[config.mk]
export PLATFORM = asap7
export DESIGN_NAME = cart_bank_mapper
export DESIGN_NICKNAME = d
export VERILOG_FILES = /design/src/rtl/cart_mapper_pkg.sv /design/src/rtl/bus_write_sync.sv /design/src/rtl/cart_bank_mapper.sv
export SDC_FILE = /design/constraint.sdc
export NUM_CORES = 1
export LEC_CHECK = 0
export ABC_AREA = 1
export BUFFER_PORTS_ARGS = -buffer_cell BUFx2_ASAP7_75t_R
export CORE_AREA = 1 1 13.5 13.7
export CORNER = WC
export DETAILED_ROUTE_END_ITERATION = 8
export DIE_AREA = 0 0 14.5 14.7
export PLACE_DENSITY_LB_ADDON = 0.05
export SETUP_SLACK_MARGIN = 50.0
export SYNTH_ARGS = -nofsm -noshare
export SYNTH_HDL_FRONTEND = slang
export SYNTH_SLANG_ARGS = --single-unit
[constraint.sdc]
# times in ps, capacitances in fF
create_clock -name FastClk -period 1178 [get_ports FastClk]
set_clock_uncertainty 20 [all_clocks]
set_input_delay 58.9 -clock FastClk [delete_from_list [all_inputs] [get_ports FastClk]]
set_output_delay 58.9 -clock FastClk [all_outputs]
set_load 5 [all_outputs]
[src/rtl/cart_mapper_pkg.sv]
// Shared types and constants for the cartridge bank mapper: lock FSM encoding,
// unlock key bytes and extension-register offsets from EXT_BASE.
package cart_mapper_pkg;

    typedef enum logic [1:0] {
        LK_LOCKED   = 2'd0,
        LK_KEY1     = 2'd1,
        LK_UNLOCKED = 2'd2
    } lock_state_e;

    localparam logic [7:0] LOCK_KEY1   = 8'h4E;
    localparam logic [7:0] LOCK_KEY2   = 8'h53;
    localparam logic [7:0] LOCK_RELOCK = 8'h00;

    localparam logic [7:0] EXT_MASK_L_OFS = 8'd0;
    localparam logic [7:0] EXT_MASK_H_OFS = 8'd1;
    localparam logic [7:0] EXT_APPLY_OFS  = 8'd2;
    localparam logic [7:0] EXT_LOCK_OFS   = 8'd3;

endpackage

[src/rtl/bus_write_sync.sv]
// Brings the asynchronous console write strobes into the FastClk domain, captures
// address/data while the write is active and emits a one-cycle commit on nWE release.
module bus_write_sync (
    input  logic       clk_i,
    input  logic       rst_i,
    input  logic       nsel_i,
    input  logic       nio_i,
    input  logic       nwe_i,
    input  logic [7:0] addr_i,
    input  logic [7:0] data_i,
    output logic       wr_o,
    output logic [7:0] wr_addr_o,
    output logic [7:0] wr_data_o
);

    logic [1:0] sel_sync_q, io_sync_q, we_sync_q;
    logic       we_prev_q;
    logic       cap_vld_q;
    logic [7:0] addr_q, data_q;
    logic       strobe, rise;

    assign strobe = ~we_sync_q[1] & ~sel_sync_q[1] & ~io_sync_q[1];
    assign rise   = we_sync_q[1] & ~we_prev_q;

    always_ff @(posedge clk_i or posedge rst_i) begin
        if (rst_i) begin
            sel_sync_q <= 2'b11;
            io_sync_q  <= 2'b11;
            we_sync_q  <= 2'b11;
            we_prev_q  <= 1'b1;
            cap_vld_q  <= 1'b0;
            addr_q     <= '0;
            data_q     <= '0;
        end else begin
            sel_sync_q <= {sel_sync_q[0], nsel_i};
            io_sync_q  <= {io_sync_q[0], nio_i};
            we_sync_q  <= {we_sync_q[0], nwe_i};
            we_prev_q  <= we_sync_q[1];
            // Bus is stable for the whole low phase, so the last capture wins.
            if (strobe) begin
                addr_q    <= addr_i;
                data_q    <= data_i;
                cap_vld_q <= 1'b1;
            end else if (rise) begin
                cap_vld_q <= 1'b0;
            end
        end
    end

    assign wr_o      = rise & cap_vld_q;
    assign wr_addr_o = addr_q;
    assign wr_data_o = data_q;

endmodule

[src/rtl/cart_bank_mapper.sv]
// Cartridge bank mapper: banked windows with staged atomic 16-bit writes, a linear
// window, an optional AND mask and a key-sequence write lock on the mask registers.
module cart_bank_mapper
    import cart_mapper_pkg::*;
#(
    parameter int unsigned NUM_WINDOWS = 3,
    parameter int unsigned BANK_WIDTH  = 10,
    parameter logic [7:0]  REG_BASE    = 8'hD0,
    parameter logic [7:0]  EXT_BASE    = 8'hE4,
    parameter logic [7:0]  LINEAR_ADDR = 8'hC0
) (
    input  logic                   FastClk,
    input  logic                   Reset,
    input  logic                   nSel,
    input  logic                   nIO,
    input  logic                   nWE,
    input  logic [7:0]             RegAddr,
    input  logic [7:0]             WriteData,
    input  logic [3:0]             AddrHi,
    output logic [7:0]             ReadData,
    output logic                   RegAck,
    output logic [BANK_WIDTH-1:0]  BankOut,
    output logic [NUM_WINDOWS:0]   WindowHit,
    output logic                   Locked
);

    localparam logic [7:0] MASK_L_ADDR = EXT_BASE + EXT_MASK_L_OFS;
    localparam logic [7:0] MASK_H_ADDR = EXT_BASE + EXT_MASK_H_OFS;
    localparam logic [7:0] APPLY_ADDR  = EXT_BASE + EXT_APPLY_OFS;
    localparam logic [7:0] LOCK_ADDR   = EXT_BASE + EXT_LOCK_OFS;

    logic                                  wr;
    logic [7:0]                            wr_addr, wr_data;
    logic [NUM_WINDOWS-1:0][BANK_WIDTH-1:0] bank_q;
    logic [NUM_WINDOWS-1:0][7:0]           stage_q;
    logic [BANK_WIDTH-1:0]                 mask_q;
    logic [7:0]                            mask_stage_q;
    logic [NUM_WINDOWS:0]                  apply_q;
    logic [7:0]                            linear_q;
    lock_state_e                           state_q, state_d;
    logic [BANK_WIDTH-1:0]                 raw;
    logic                                  mask_en;

    bus_write_sync u_sync (
        .clk_i     (FastClk),
        .rst_i     (Reset),
        .nsel_i    (nSel),
        .nio_i     (nIO),
        .nwe_i     (nWE),
        .addr_i    (RegAddr),
        .data_i    (WriteData),
        .wr_o      (wr),
        .wr_addr_o (wr_addr),
        .wr_data_o (wr_data)
    );

    assign Locked = (state_q != LK_UNLOCKED);

    always_ff @(posedge FastClk or posedge Reset) begin
        if (Reset) begin
            bank_q       <= '1;
            stage_q      <= '1;
            mask_q       <= '1;
            mask_stage_q <= '1;
            apply_q      <= '1;
            linear_q     <= 8'hFF;
        end else if (wr) begin
            for (int w = 0; w < NUM_WINDOWS; w++) begin
                if (wr_addr == REG_BASE + 8'(2 * w))
                    stage_q[w] <= wr_data;
                if (wr_addr == REG_BASE + 8'(2 * w + 1))
                    bank_q[w] <= {wr_data[BANK_WIDTH-9:0], stage_q[w]};
            end
            if (wr_addr == LINEAR_ADDR)
                linear_q <= wr_data;
            if (!Locked) begin
                if (wr_addr == MASK_L_ADDR) mask_stage_q <= wr_data;
                if (wr_addr == MASK_H_ADDR) mask_q <= {wr_data[BANK_WIDTH-9:0], mask_stage_q};
                if (wr_addr == APPLY_ADDR)  apply_q <= wr_data[NUM_WINDOWS:0];
            end
        end
    end

    always_ff @(posedge FastClk or posedge Reset) begin
        if (Reset) state_q <= LK_LOCKED;
        else       state_q <= state_d;
    end

    always_comb begin
        state_d = state_q;
        if (wr && wr_addr == LOCK_ADDR) begin
            case (state_q)
                LK_LOCKED:   if (wr_data == LOCK_KEY1) state_d = LK_KEY1;
                LK_KEY1:     state_d = (wr_data == LOCK_KEY2) ? LK_UNLOCKED : LK_LOCKED;
                LK_UNLOCKED: if (wr_data == LOCK_RELOCK) state_d = LK_LOCKED;
                default:     state_d = LK_LOCKED;
            endcase
        end
    end

    // Register reads expose committed values only; staging bytes are write-only.
    always_comb begin
        ReadData = '0;
        RegAck   = 1'b0;
        for (int w = 0; w < NUM_WINDOWS; w++) begin
            if (RegAddr == REG_BASE + 8'(2 * w)) begin
                RegAck   = 1'b1;
                ReadData = bank_q[w][7:0];
            end
            if (RegAddr == REG_BASE + 8'(2 * w + 1)) begin
                RegAck   = 1'b1;
                ReadData = 8'(bank_q[w][BANK_WIDTH-1:8]);
            end
        end
        if (RegAddr == MASK_L_ADDR) begin
            RegAck   = 1'b1;
            ReadData = mask_q[7:0];
        end
        if (RegAddr == MASK_H_ADDR) begin
            RegAck   = 1'b1;
            ReadData = 8'(mask_q[BANK_WIDTH-1:8]);
        end
        if (RegAddr == APPLY_ADDR) begin
            RegAck   = 1'b1;
            ReadData = 8'(apply_q);
        end
        if (RegAddr == LOCK_ADDR) begin
            RegAck   = 1'b1;
            ReadData = 8'(state_q);
        end
        if (RegAddr == LINEAR_ADDR) begin
            RegAck   = 1'b1;
            ReadData = linear_q;
        end
    end

    always_comb begin
        WindowHit = '0;
        raw       = '0;
        mask_en   = 1'b0;
        for (int w = 0; w < NUM_WINDOWS; w++) begin
            if (AddrHi == 4'(w + 1)) begin
                WindowHit[w] = 1'b1;
                raw          = bank_q[w];
                mask_en      = apply_q[w];
            end
        end
        if (AddrHi > 4'(NUM_WINDOWS)) begin
            WindowHit[NUM_WINDOWS] = 1'b1;
            raw                    = BANK_WIDTH'({linear_q, AddrHi});
            mask_en                = apply_q[NUM_WINDOWS];
        end
    end

    assign BankOut = mask_en ? (raw & mask_q) : raw;

endmodule

# == Word level (Yosys, flattened, before mapping) ==
# Cells that the tools add are included.
# totals
regBits,110
# op_classes
bitwise,10
n_reduce_logical,15
order_cmp,1
eq_ne,32
mux,41
# ops
operator,count
"8-bit equality test, second input constant",22
8-bit 2-to-1 mux,11
10-bit 2-to-1 mux,5
1-bit 2-to-1 mux,21
"8-bit by 7-bit equality test with 1-bit output, second input constant",2
2-bit AND reduction,7
3-bit AND reduction,4
10-bit bitwise AND,1
"4-bit by 2-bit equality test with 1-bit output, second input constant",2
8-bit logical NOT,1
2-bit 2-to-1 mux,3
"2-bit != test, second input constant",3
2-bit case mux with 3 select lines,1
1-bit NOT,5
1-bit bitwise AND,4
"4-bit by 1-bit equality test with 1-bit output, second input constant",1
"4-bit by 2-bit greater-than comparator with 1-bit output, second input constant",1
"2-bit by 1-bit equality test with 1-bit output, second input constant",1
"2-bit equality test, second input constant",1
2-bit logical NOT,1
2-bit nonzero test,1
1-bit logical AND,1

# == Depth between registers and ports, before layout ==
# Gate-level depths: netlist (run 1).
# depth
word_depth,12
mapped_depth,9
ltp_nobuf,8

# == Hierarchy ==
# A second synthesis (run 1) with hierarchy kept.
# hier_totals
hier_cells,694
hier_area_um2,99.246
# modules_own_cells
mod,area_per_inst_um2,seq_area_each_um2,cells_per_inst,n_inst
cart_bank_mapper,83.296,32.601,591,1
bus_write_sync,15.951,9.098,103,1

# == Worst setup path after synthesis (run 1) ==
# Ideal clock, no wire load.
# synth_path
kind,flip-flop to flip-flop
from,reg state_q[1]
to,reg mask_stage_q[5]
arrival_time_ps,342.3
n_path_buf,2
synth_period_minus_slack_ps,397.8
setup_ps,35.5
path_slack_ps,780.2
stages_incl_launch_ff,7
path_cell_list,DFFASRHQNx1 > INVx2 > NAND2x1 > BUFx3 > BUFx3 > OR4x1 > NAND2x2
# synth_between
elab_chain_len,3
# synth_lines
element,line_no,rtl
start: declaration,cart_bank_mapper.sv:40,"lock_state_e state_q, state_d;"
start signal: assignment,cart_bank_mapper.sv:86,else state_q <= state_d;
2-bit != test,cart_bank_mapper.sv:57,assign Locked = (state_q != LK_UNLOCKED);
via Locked,cart_bank_mapper.sv:24,output logic Locked
1-bit NOT (no line),--,
3-bit AND reduction (no line),--,
end signal: assignment,cart_bank_mapper.sv:77,if (wr_addr == MASK_L_ADDR) mask_stage_q <= wr_data;
end: declaration,cart_bank_mapper.sv:37,logic [7:0] mask_stage_q;
# The timed path passes the listed nets, and every way through them passes these cells.
# A chain may end at the register's enable or synchronous reset.

# == Worst setup path in the final report (run 1) ==
# layout_path
from,in AddrHi[2]
to,out BankOut[3]
# layout_between
elab_chain_len,7
word_cells_on_any_way,14
cone_classes,1 x order compare; 3 x eq/ne; 9 x mux; 1 x bitwise
# layout_lines
element,line_no,rtl
start: declaration,cart_bank_mapper.sv:19,"input logic [3:0] AddrHi,"
4-bit by 1-bit equality test with 1-bit output,cart_bank_mapper.sv:142,if (AddrHi == 4'(w + 1)) begin
10-bit 2-to-1 mux (3 in series),cart_bank_mapper.sv:142,
10-bit 2-to-1 mux,cart_bank_mapper.sv:148,if (AddrHi > 4'(NUM_WINDOWS)) begin
10-bit bitwise AND,cart_bank_mapper.sv:155,assign BankOut = mask_en ? (raw & mask_q) : raw;
10-bit 2-to-1 mux *,cart_bank_mapper.sv:155,
end: declaration,cart_bank_mapper.sv:22,"output logic [BANK_WIDTH-1:0] BankOut,"
# Mark *: on every way between the ends. The rest lies on a longest branch, timed or not.

==> results of run 1 <==
==> kinds of logic (layout without fill, tap and decap cells) <==
logic type             Yosys count  after routing  synth area share, %
AO/OA/AOI/OAI                  165            165                 19.6
other                            1            110               0.0471
flip-flops                     110            110                 44.9
AND/OR/NAND/NOR                251            251                 27.8
buffers and inverters          114            185                 7.75
==> stage by stage <==
| step | utilization [%] | std cells | power (mW) |
|---|---|---|---|
| floorplan | - | 750 | 0.0853 |
| global placement | 64.9 | 860 | 0.0896 |
| detailed placement | 64.9 | 860 | 0.0900 |
| CTS | 67.8 | 913 | 0.135 |
| global route | 67.8 | 913 | 0.140 |
| finish | 67.8 | 913 | 0.135 |
==> registers in the layout, summed over array words and instances, names as in the netlist, 4 cells and up <==
register and cells:
bank_q 30, mask_q 10, stage_q 24, linear_q 8, mask_stage_q 8, u_sync.wr_addr_o 8, apply_q 4, u_sync.wr_data_o 8
==> path summary, 6_finish.rpt <==
kind	from	endpoint	slack, ps	depth (start not counted)
worst max register to register	state_q[1]	mask_q[2]	675	5
worst min-delay path	Reset	u_sync.wr_addr_o[4]	3	3
worst max-delay path	AddrHi[2]	BankOut[3]	646	8
min in group FastClk	RegAddr[4]	u_sync.wr_addr_o[4]	7	3
worst min register to register	u_sync.io_sync_q[0]	u_sync.io_sync_q[1]	47	1
max in group asynchronous	Reset	bank_q[24]	840	4
==> timing repair <==
item	in CTS	in global routing
gates resized for setup	0	0
hold buffers	39	0
endpoints found under the hold margin	24	0
setup buffers	0	0
==> critical path, delay by kind of cell <==
| kind | cells | cell delay (ps) |
|---|---|---|
| AND/OR/NAND/NOR | 4 | 236 |
| buffers and inverters | 2 | 72 |
| AO/OA/AOI/OAI | 2 | 81 |
==> synth_stat cells (all sizes together) <==
| master | instances |
|---|---|
| INV | 82 |
| AND2 | 25 |
| NAND3 | 14 |
| OA22 | 1 |
| AND3 | 11 |
| OR3 | 7 |
| AOI22 | 11 |
| DFFASRHQN | 110 |
| AOI221 | 7 |
| AOI21 | 22 |
| OAI21 | 44 |
| OR4 | 18 |
| AO22 | 1 |
| BUF | 32 |
| AND4 | 6 |
| OR2 | 1 |
| OA21 | 5 |
| AO21 | 71 |
| NOR3 | 1 |
| TIEHI | 1 |
| NOR2 | 81 |
| OAI22 | 3 |
| NAND2 | 87 |
==> routing by layer <==
layer | vias to the layer above | global-route usage (%) | wire, microns
M1 | 2329 | - | -
M2 | 3565 | 27.0 | 714
M3 | 444 | 23.0 | 969
M4 | 45 | 2.61 | 200
M5 | 2 | 3.86 | 63
M6 | 0 | 0 | 0
M7 | - | 0 | 0
==> power breakdown <==
part	internal [mW]	switching (mW)	leakage, nW
combinational	0.00956	0.0161	817
sequential	0.0571	0.00636	211
clock	0.0179	0.0272	27.5
==> cell type report <==
cell class	count	area (sq um)	area share [%]
well taps	92	2.68	2.55
clock buffers	12	1.40	1.33
inverters	82	3.76	3.58
multi-input cells	416	44.0	41.9
clock inverters	2	0.190	0.180
flip-flops and latches	110	41.7	39.7
repair buffers	89	6.53	6.22
tie cells	110	4.81	4.58
==> summary.json, run 1 <==
{
  "yosys": {
    "ys_ff_latch": 110,
    "ys_warn_count": 1,
    "synthesis.area_sq_um": 92.9,
    "synth.largest_area_cell": "DFFASRHQNx1_ASAP7_75t_R",
    "sequential_to_total_area_share_from_yosys_stat_pct": 44.9,
    "avgSynthCellArea_sq_um": 0.145,
    "synth_top_cells_by_area": "DFFASRHQNx1_ASAP7_75t_R, NOR2x1_ASAP7_75t_R, AO21x1_ASAP7_75t_R, NAND2x1_ASAP7_75t_R, OAI21x1_ASAP7_75t_R",
    "synthDistinctLibCells": 32,
    "syn_inst": 641,
    "synth_top_cell_area_share_pct": 44.9
  },
  "flow_run": {
    "cap_viol_max_count": 0
  },
  "run_status": {
    "run_status": "completed"
  },
  "global_route": {
    "groute.usage.overall_pct": 11.5,
    "first_global_vias": 5676,
    "wire_length_of_the_first_global_routing_pass_mm": 3.02,
    "grt-ovfl-total": 0,
    "grt_max_degree": 61
  },
  "placement": {
    "detailed_placement_hpwl_mm": 1.45,
    "post_place_setup_slack_ps": 652,
    "place_congestion": 0.628,
    "io_buffer_count": 48,
    "place_area_sq_um": 101
  },
  "pwr": {
    "p_leak_nw": 1060,
    "irDropWorstVdd_uv": 634,
    "pwr_per_cell_area_nw_per_um2": 1290
  },
  "clock_tree": {
    "clock_tree.htree_level_count": 3,
    "cts.clk_slew.worst_paths_ps": 43,
    "cts-root-to-sink-buffers": 2,
    "cts-buffers-inserted": 9,
    "worstSkewPairLatency_ps": 100,
    "cts_tree": "built",
    "clockRootBuffer": "BUFx4_ASAP7_75t_R",
    "cts.sinks": 110
  },
  "layout": {
    "commonest_non_fill_non_tap_cells_in_the_layout": "DFFASRHQNx1_ASAP7_75t_R, TIEHIx1_ASAP7_75t_R, BUFx2_ASAP7_75t_R, NOR2x1_ASAP7_75t_R, INVx1_ASAP7_75t_R",
    "antennaDiodeCount": 0,
    "drive_gt1_share_pct": 21.4,
    "area_growth_syn_to_layout_pct": 13.1,
    "final_design_area_no_fill_sq_um": 105,
    "final_nets": 843,
    "fillCellCount": 810
  },
  "setup_path": {
    "crit_path_start_kind": "input pin",
    "worstPathArrival_ps": 453,
    "cp_slowest_stage_delay_ps": 111,
    "critical_path.slowest_cell": "AND3x1_ASAP7_75t_R",
    "cp_common_cell": "BUFx2_ASAP7_75t_R",
    "worst-setup-path-type": "in2out",
    "worst-path-max-fanout": 12,
    "path_cells": "BUFx2 -> NOR2x2 -> AND3x1 -> AOI22x1 -> NAND2x2 -> NAND2x1 -> OA21x2 -> BUFx2",
    "critical_path_data_required_time_ps": 1099,
    "capturing_element_type_of_the_critical_path": "primary output"
  },
  "timing": {
    "timing.final.setup_violations": 0,
    "final.setup.worst_slack_ps": 646,
    "worst_slew_margin_relative_to_its_limit_pct": 17.6,
    "fin_crit_ps": 532,
    "worst_pin_slew_ps": 264,
    "achievable-frequency_mhz": 1880,
    "timing_hold_violations_final": 0,
    "final.hold.worst_slack_ps": 2.69,
    "rsz0062_at_grt": "no",
    "final_min_period_over_clock_period_pct": 45.2,
    "timing_max_transition_violations_final": 0,
    "setup_total_negative_slack_ps": 0
  },
  "floorplanning": {
    "floorplan.die.width_microns": 14.5,
    "rows": 46,
    "die_height_microns": 14.7,
    "boundaryPins": 49,
    "start_util_pct": 60.0,
    "core_sq_um": 155,
    "die-area_sq_um": 213
  },
  "routing": {
    "first_pass_iters": 4,
    "drt-initial-drc-count": 189,
    "ant_nets": 0,
    "vias_per_cell": 6.99,
    "route.detailed.drc": 0,
    "routed_wl_mm": 1.95,
    "dr_total_vias": 6385,
    "wl_per_cell_microns": 2.13
  },
  "worst_hold_path": {
    "worst_hold_path_type": "in2async"
  }
}
Note: power is estimated with default switching activity, not from simulation.
==> run 2: changes to the inputs <==
Clock period 1178 ps to 510 ps, I/O delays scaled along.
==> run 2 against run 1 <==
  * Die area did not move
  * Critical path type is now reg2reg
  * Non-clock buffer count rose by 54
  * First-iteration DRC count fell by 17%
  * Sequential power rose by 120%
  * Hold slack improved by 3.8 ps
==> summary.json, run 2 (same netlist as run 1, synthesis figures left out) <==
{
  "floorplanning": {
    "die-area": {"value": 213, "unit": "sq um", "change": "unchanged"},
    "start_util": {"value": 60.0, "unit": "%", "change": "unchanged"},
    "core": {"value": 155, "unit": "sq um", "change": "unchanged"},
    "die_height": {"value": 14.7, "unit": "microns", "change": "unchanged"},
    "floorplan.die.width": {"value": 14.5, "unit": "microns", "change": "unchanged"},
    "boundaryPins": {"value": 49, "change": "unchanged"},
    "rows": {"value": 46, "change": "unchanged"}
  },
  "clock_tree": {
    "cts-buffers-inserted": {"value": 9, "change": "unchanged"},
    "worstSkewPairLatency": {"value": 100, "unit": "ps", "change": "about the same"},
    "cts_tree": "built",
    "cts.clk_slew.worst_paths": {"value": 48, "unit": "ps", "change": "+5 ps"},
    "clock_tree.htree_level_count": {"value": 3, "change": "unchanged"},
    "cts-root-to-sink-buffers": {"value": 2, "change": "unchanged"},
    "cts.sinks": {"value": 110, "change": "unchanged"},
    "clockRootBuffer": "BUFx4_ASAP7_75t_R"
  },
  "worst_hold_path": {
    "worstHoldStart": "WriteData[7]",
    "worst_hold_path_type": "in2reg",
    "whs_endpoint": "u_sync.wr_data_o[7]",
    "min_path_cells": 5
  },
  "routing": {
    "wl_per_cell": {"value": 2.12, "unit": "microns", "change": "-0.65%"},
    "dr_total_vias": {"value": 6662, "change": "+4.3%"},
    "wl_m2": {"value": 710, "unit": "microns", "change": "-0.56%"},
    "route.detailed.drc": {"value": 0, "change": "unchanged"},
    "vias_per_cell": {"value": 6.88, "change": "-1.6%"},
    "detailroute.wirelength.m4": {"value": 222, "unit": "microns", "change": "+11%"},
    "routed_wl": {"value": 2.05, "unit": "mm", "change": "+5.3%"},
    "first_pass_iters": {"value": 4, "change": "unchanged"},
    "drt-initial-drc-count": {"value": 156, "change": "-17%"},
    "m3RoutedLength": {"value": 1.08, "unit": "mm", "change": "+11%"},
    "ant_nets": {"value": 0, "change": "unchanged"}
  },
  "placement": {
    "detailed_placement_hpwl": {"value": 1.50, "unit": "mm", "change": "+3.4%"},
    "place_area": {"value": 102, "unit": "sq um", "change": "+1.2%"},
    "post_place_setup_slack": {"value": 55.5, "unit": "ps", "change": "-597 ps"},
    "place_congestion": {"value": 0.594, "change": "-5.5%"},
    "io_buffer_count": {"value": 48, "change": "unchanged"}
  },
  "global_route": {
    "grt_use_m3": {"value": 25.7, "unit": "%", "change": "+2.7 points"},
    "grt_max_degree": {"value": 60, "change": "-1.6%"},
    "globalRoutem4Util": {"value": 2.59, "unit": "%", "change": "-0.019 points"},
    "top_usage_layer": "M2",
    "groute.usage.overall": {"value": 12.0, "unit": "%", "change": "+0.52 points"},
    "first_global_vias": {"value": 5946, "change": "+4.8%"},
    "grt-ovfl-total": {"value": 0, "change": "unchanged"},
    "wire_length_of_the_first_global_routing_pass": {"value": 3.16, "unit": "mm", "change": "+4.6%"},
    "m2_usage": {"value": 27.5, "unit": "%", "change": "+0.53 points"}
  },
  "timing": {
    "final.setup.worst_slack": {"value": 47.6, "unit": "ps", "change": "-599 ps"},
    "rsz0062_at_grt": "yes",
    "worst_pin_slew": {"value": 239, "unit": "ps", "change": "-24.8 ps"},
    "worst_slew_margin_relative_to_its_limit": {"value": 25.4, "unit": "%", "change": "+7.8 points"},
    "final_min_period_over_clock_period_pct": 90.7,
    "timing.final.setup_violations": {"value": 0, "change": "unchanged"},
    "achievable-frequency_mhz": 2160,
    "fin_crit_ps": 462,
    "timing_max_transition_violations_final": {"value": 0, "change": "unchanged"},
    "setup_total_negative_slack": {"value": 0, "unit": "ps", "change": "unchanged"},
    "timing_hold_violations_final": {"value": 0, "change": "unchanged"}
  },
  "layout": {
    "fillCellCount": {"value": 820, "change": "+1.2%"},
    "largest_register_ffs": {"value": 30, "change": "unchanged"},
    "reg_top3": "bank_q: 30 flops, stage_q: 24 flops, mask_q: 10 flops",
    "antennaDiodeCount": {"value": 0, "change": "unchanged"},
    "finalCoreUtilization": {"value": 70.8, "unit": "%", "change": "+3.0 points"},
    "final_nets": {"value": 897, "change": "+6.4%"},
    "final_design_area_no_fill": {"value": 110, "unit": "sq um", "change": "+4.4%"},
    "commonest_non_fill_non_tap_cells_in_the_layout": "BUFx2_ASAP7_75t_R, DFFASRHQNx1_ASAP7_75t_R, TIEHIx1_ASAP7_75t_R, NOR2x1_ASAP7_75t_R, AO21x1_ASAP7_75t_R",
    "final_common_cell": "BUFx2_ASAP7_75t_R",
    "largest_register": "bank_q",
    "area_growth_syn_to_layout_pct": 18.1,
    "drive_gt1_share": {"value": 26.7, "unit": "%", "change": "+5.3 points"}
  },
  "run_status": {
    "run_status": "completed"
  },
  "setup_path": {
    "path_cells": "NOR2x2 -> NAND2x1 -> INVx2 -> AND3x4 -> AND2x2 -> NOR2x1 -> AOI21x1",
    "crit-reg2reg-capture": "bank_q[11]",
    "critical_path_data_required_time": {"value": 558, "unit": "ps", "change": "-542 ps"},
    "critical_path.slowest_cell": "DFFASRHQNx1_ASAP7_75t_R",
    "crit_path_start_kind": "register",
    "worst-setup-path-type": "reg2reg",
    "worstPathArrival": {"value": 510, "unit": "ps", "change": "+57 ps"},
    "worstRegToRegCells": {"value": 7, "change": "+2"},
    "worst-path-max-fanout": {"value": 20, "change": "+8"},
    "crit-reg2reg-launch": "u_sync.we_sync_q[1]",
    "capturing_element_type_of_the_critical_path": "register",
    "r2r_slack": {"value": 48, "unit": "ps", "change": "-627 ps"},
    "cp_slowest_stage_delay": {"value": 121, "unit": "ps", "change": "+10 ps"}
  },
  "pwr": {
    "irDropWorstVdd": {"value": 1310, "unit": "uV", "change": "+110%"},
    "share_seq_of_total_power": {"value": 43.7, "unit": "%", "change": "-3.4 points"},
    "p_leak": {"value": 1150, "unit": "nW", "change": "+9.1%"},
    "pwr-share-clk": {"value": 33.7, "unit": "%", "change": "+0.4 points"},
    "net-switching-power": {"value": 0.121, "unit": "mW", "change": "+140%"},
    "internal_power": {"value": 0.204, "unit": "mW", "change": "+140%"},
    "comb_power_share": {"value": 22.6, "unit": "%", "change": "+3.0 points"},
    "pwr_per_cell_area": {"value": 2980, "unit": "nW/um^2", "change": "+130%"},
    "netSwitchingFraction": {"value": 37.0, "unit": "%", "change": "+0.28 points"}
  },
  "flow_run": {
    "cap_viol_max_count": {"value": 0, "change": "unchanged"}
  }
}
[run 2: cell types whose count changed in the layout (fill, tap and decap cells not counted), sizes merged]
cell	before	now
INV	84	85
BUF	101	155
[run 2: per-stage QoR]
step / std cells / total power [mW] / hold WS [ps]
final: 968 / 0.326 / 6.51
after global routing: 968 / 0.336 / 1.79
after CTS: 956 / 0.325 / 0.254
after detailed placement: 874 / 0.210 / 12.4
after global placement: 874 / 0.209 / 12.3
after floorplan: 750 / 0.195 / -13.4
[run 2: area by class of cell]
| type | count | area [sq um] | share of cell area (%) |
|---|---|---|---|
| clock buffer | 12 | 1.44 | 1.32 |
| tie | 110 | 4.81 | 4.39 |
| sequential | 110 | 41.7 | 38.0 |
| timing repair buffer | 143 | 10.9 | 9.92 |
| clock inverter | 3 | 0.335 | 0.306 |
| inverter | 82 | 3.82 | 3.48 |
| multi-input combinational | 416 | 44.0 | 40.1 |
| tap | 92 | 2.68 | 2.45 |
[run 2: critical path: cells and delay by family, from the launching register on]
| family | cells | cell delay, ps |
|---|---|---|
| simple gates | 5 | 238 |
| compound gates | 1 | 27 |
| buf+inv | 1 | 17 |
| flops | 1 | 121 |
[run 2: routing by layer]
metal	part of all wire, %	vias up
M1	-	2438
M3	53	422
M5	1.9	0
M4	11	40
M7	0	-
M6	0	0
M2	35	3762
[run 2: worst max path at each step]
stage,from,end,depth (start not counted),slack (ps)
after floorplan,state_q[1],mask_stage_q[5],6,112
after global placement,u_sync.wr_addr_o[4],mask_q[2],7,66
after detailed placement,u_sync.wr_addr_o[4],mask_stage_q[6],7,56
after CTS,apply_q[1],BankOut[6],6,50
after global routing,u_sync.we_sync_q[1],bank_q[2],7,35
final,u_sync.we_sync_q[1],bank_q[11],7,48
[run 2: power groups by stage]
stage	sequential, mW	clock [mW]	combinational [mW]
after detailed placement	0.147	0	0.0626
after CTS	0.143	0.110	0.0722
after global placement	0.147	0	0.0619
after global routing	0.143	0.115	0.0772
final	0.143	0.110	0.0737
after floorplan	0.143	0	0.0527
[run 2: repair_timing]
| action | 4_1_cts | 5_1_grt |
|---|---|---|
| cloned | 0 | 0 |
| hold buffers | 64 | 1 |
| setup endpoints to repair | 12 | 39 |
| pin swaps | 2 | 3 |
| setup buffers | 3 | 11 |
| resized for setup | 1 | 9 |
| endpoints found under the hold margin | 74 | 1 |
==> run 3: changes to the inputs <==
Clock period 510 ps to 450 ps, I/O delays scaled along.
==> run 3 against run 2 <==
  * Hold slack better by 2.9 ps
  * Count of clock-buffer cells in the layout fell by 1
  * Non-clock buffer count increased by 78
  * Die area unchanged
  * Worst setup slack got worse by 39 ps
  * Power up 16%
  * Cell count is 9.1% higher
  * Via count up 7.9%
  * Utilization rose by 5.6 points
  * Critical path type is now reg2out
  * Sequential power grew 10%
  * Critical path depth fell by 1
==> summary.json, run 3 (same netlist as run 1, synthesis figures left out) <==
{
  "timing": {
    "rsz0062_at_grt": "yes",
    "worst_pin_slew": {"value": 144, "unit": "ps", "change": "-94.8 ps"},
    "achievable-frequency_mhz": 2260,
    "fin_crit_ps": 442,
    "timing_hold_violations_final": {"value": 0, "change": "unchanged"},
    "timing_max_transition_violations_final": {"value": 0, "change": "unchanged"},
    "timing.final.setup_violations": {"value": 0, "change": "unchanged"},
    "final_min_period_over_clock_period_pct": 98.1,
    "final.hold.worst_slack": {"value": 9.38, "unit": "ps", "change": "+2.87 ps"},
    "worst_slew_margin_relative_to_its_limit": {"value": 55.0, "unit": "%", "change": "+30 points"}
  },
  "clock_tree": {
    "cts-buffers-inserted": {"value": 9, "change": "unchanged"},
    "cts_tree": "built",
    "clock_tree.htree_level_count": {"value": 3, "change": "unchanged"},
    "clockRootBuffer": "BUFx4_ASAP7_75t_R",
    "cts-root-to-sink-buffers": {"value": 2, "change": "unchanged"},
    "cts.clk_slew.worst_paths": {"value": 48, "unit": "ps", "change": "about the same"},
    "cts.sinks": {"value": 110, "change": "unchanged"},
    "worstSkewPairLatency": {"value": 101, "unit": "ps", "change": "about the same"}
  },
  "routing": {
    "detailroute.wirelength.m4": {"value": 300, "unit": "microns", "change": "+35%"},
    "routed_wl": {"value": 2.31, "unit": "mm", "change": "+13%"},
    "m3RoutedLength": {"value": 1.21, "unit": "mm", "change": "+12%"},
    "ant_nets": {"value": 0, "change": "unchanged"},
    "wl_m2": {"value": 760, "unit": "microns", "change": "+7.0%"},
    "drt-initial-drc-count": {"value": 183, "change": "+17%"},
    "wl_per_cell": {"value": 2.19, "unit": "microns", "change": "+3.2%"},
    "first_pass_iters": {"value": 4, "change": "unchanged"},
    "route.detailed.drc": {"value": 0, "change": "unchanged"},
    "dr_total_vias": {"value": 7190, "change": "+7.9%"},
    "vias_per_cell": {"value": 6.81, "change": "-1.1%"}
  },
  "global_route": {
    "grt-ovfl-total": {"value": 0, "change": "unchanged"},
    "grt_max_degree": {"value": 37, "change": "-38%"},
    "first_global_vias": {"value": 6334, "change": "+6.5%"},
    "wire_length_of_the_first_global_routing_pass": {"value": 3.42, "unit": "mm", "change": "+8.3%"},
    "groute.usage.overall": {"value": 13.1, "unit": "%", "change": "+1.1 points"}
  },
  "setup_path": {
    "worstPathArrival": {"value": 399, "unit": "ps", "change": "-111 ps"},
    "crit_path_start_kind": "register",
    "worst-setup-path-type": "reg2out",
    "cp_slowest_stage_delay": {"value": 109, "unit": "ps", "change": "-12 ps"},
    "capturing_element_type_of_the_critical_path": "primary output",
    "path_cells": "INVx2 -> AOI22x1 -> NAND2x2 -> BUFx6f -> AOI21x1 -> BUFx3",
    "critical_path.slowest_cell": "DFFASRHQNx1_ASAP7_75t_R",
    "critical_path_data_required_time": {"value": 408, "unit": "ps", "change": "-150 ps"},
    "worst-path-max-fanout": {"value": 5, "change": "-75%"}
  },
  "floorplanning": {
    "die_height": {"value": 14.7, "unit": "microns", "change": "unchanged"},
    "rows": {"value": 46, "change": "unchanged"},
    "boundaryPins": {"value": 49, "change": "unchanged"},
    "die-area": {"value": 213, "unit": "sq um", "change": "unchanged"},
    "floorplan.die.width": {"value": 14.5, "unit": "microns", "change": "unchanged"},
    "core": {"value": 155, "unit": "sq um", "change": "unchanged"},
    "start_util": {"value": 60.0, "unit": "%", "change": "unchanged"}
  },
  "pwr": {
    "net-switching-power": {"value": 0.146, "unit": "mW", "change": "+21%"},
    "comb_power_share": {"value": 26.0, "unit": "%", "change": "+3.4 points"},
    "internal_power": {"value": 0.231, "unit": "mW", "change": "+13%"},
    "pwr-share-clk": {"value": 32.2, "unit": "%", "change": "-1.5 points"},
    "p_leak": {"value": 1380, "unit": "nW", "change": "+20%"},
    "netSwitchingFraction": {"value": 38.6, "unit": "%", "change": "+1.6 points"},
    "share_seq_of_total_power": {"value": 41.8, "unit": "%", "change": "-1.9 points"},
    "fin_total_pwr": {"value": 0.379, "unit": "mW", "change": "+16%"},
    "irDropWorstVdd": {"value": 1640, "unit": "uV", "change": "+26%"},
    "pwr_per_cell_area": {"value": 3200, "unit": "nW/um^2", "change": "+7.6%"}
  },
  "layout": {
    "commonest_non_fill_non_tap_cells_in_the_layout": "BUFx2_ASAP7_75t_R, DFFASRHQNx1_ASAP7_75t_R, TIEHIx1_ASAP7_75t_R, NOR2x1_ASAP7_75t_R, AO21x1_ASAP7_75t_R",
    "area_growth_syn_to_layout_pct": 27.4,
    "drive_gt1_share": {"value": 35.3, "unit": "%", "change": "+8.6 points"},
    "reg_top3": "bank_q: 30 flops, stage_q: 24 flops, mask_q: 10 flops",
    "antennaDiodeCount": {"value": 0, "change": "unchanged"},
    "final_nets": {"value": 984, "change": "+9.7%"},
    "final_common_cell": "BUFx2_ASAP7_75t_R",
    "largest_register": "bank_q",
    "largest_register_ffs": {"value": 30, "change": "unchanged"},
    "final_cells": {"value": 1056, "change": "+9.1%"}
  },
  "run_status": {
    "run_status": "completed"
  },
  "flow_run": {
    "cap_viol_max_count": {"value": 0, "change": "unchanged"}
  },
  "placement": {
    "io_buffer_count": {"value": 48, "change": "unchanged"},
    "numPlacedInstances": {"value": 885, "change": "+1.3%"},
    "place_congestion": {"value": 0.609, "change": "+2.5%"},
    "detailed_placement_hpwl": {"value": 1.52, "unit": "mm", "change": "+1.8%"}
  },
  "worst_hold_path": {
    "worst_hold_path_type": "in2reg"
  }
}
## run 3: what timing repair did
action	in CTS	in global routing
hold buffers	68	6
pin swaps	10	15
gates cloned	8	4
endpoints found under the hold margin	55	9
setup buffers	40	29
endpoints found under the setup margin	65	64
## run 3: power by group through the flow
stage          Sequential (mW)  Combinational [mW]  Clock, mW
3_5_place_dp             0.164              0.0754          0
5_1_grt                  0.159               0.102      0.129
3_3_place_gp             0.163              0.0746          0
6_report                 0.158              0.0985      0.122
4_1_cts                  0.158              0.0942      0.121
2_1_floorplan            0.162              0.0596          0
## run 3: metrics by stage
stage | setup WS (ps) | setup TNS, ps | cell area, sq um | util (%)
after floorplan | 52.2 | 0 | 97.7 | -
after global placement | 23.2 | 0 | 103 | 66.3
after detailed placement | 13.2 | 0 | 103 | 66.3
after CTS | 11.9 | 0 | 115 | 74.0
after global routing | -5.89 | -26.9 | 118 | 76.4
final | 8.46 | 0 | 118 | 76.4
## run 3: layout make-up
cell class	instances	area, sq um
Timing Repair Buffer	221	17.6
Tie cell	110	4.81
Fill cell	778	36.6
Tap cell	92	2.68
Inverter	82	4.21
Clock buffer	11	1.20
Clock inverter	5	0.700
Multi-Input combinational cell	425	45.5
Sequential cell	110	41.7
## run 3: layer usage
metal / track usage (%) / vias to the layer above / share of wire [%]
M1: - / 2622 / -
M2: 30.0 / 3961 / 33
M3: 27.8 / 564 / 52
M4: 2.98 / 43 / 13
M5: 2.99 / 0 / 1.9
M6: 0 / 0 / 0
M7: 0 / - / 0
## run 3: path summary, 6_finish.rpt
kind	start	to	slack, ps	cells past startpoint
worst max register to register	u_sync.we_sync_q[1]	mask_q[2]	40	6
worst min register to register	u_sync.sel_sync_q[0]	u_sync.sel_sync_q[1]	47	1
min in group asynchronous	Reset	bank_q[14]	29	6
max in group asynchronous	Reset	stage_q[9]	297	6
worst min-delay path	WriteData[5]	u_sync.wr_data_o[5]	9	5
worst max-delay path	apply_q[3]	BankOut[1]	8	6
## run 3: critical path, delay by kind of cell, from the launching register on
family	cells	cell delay [ps]
AO/OA/AOI/OAI	2	44
AND/OR/NAND/NOR	1	41
flip-flops	1	109
buffers and inverters	3	103
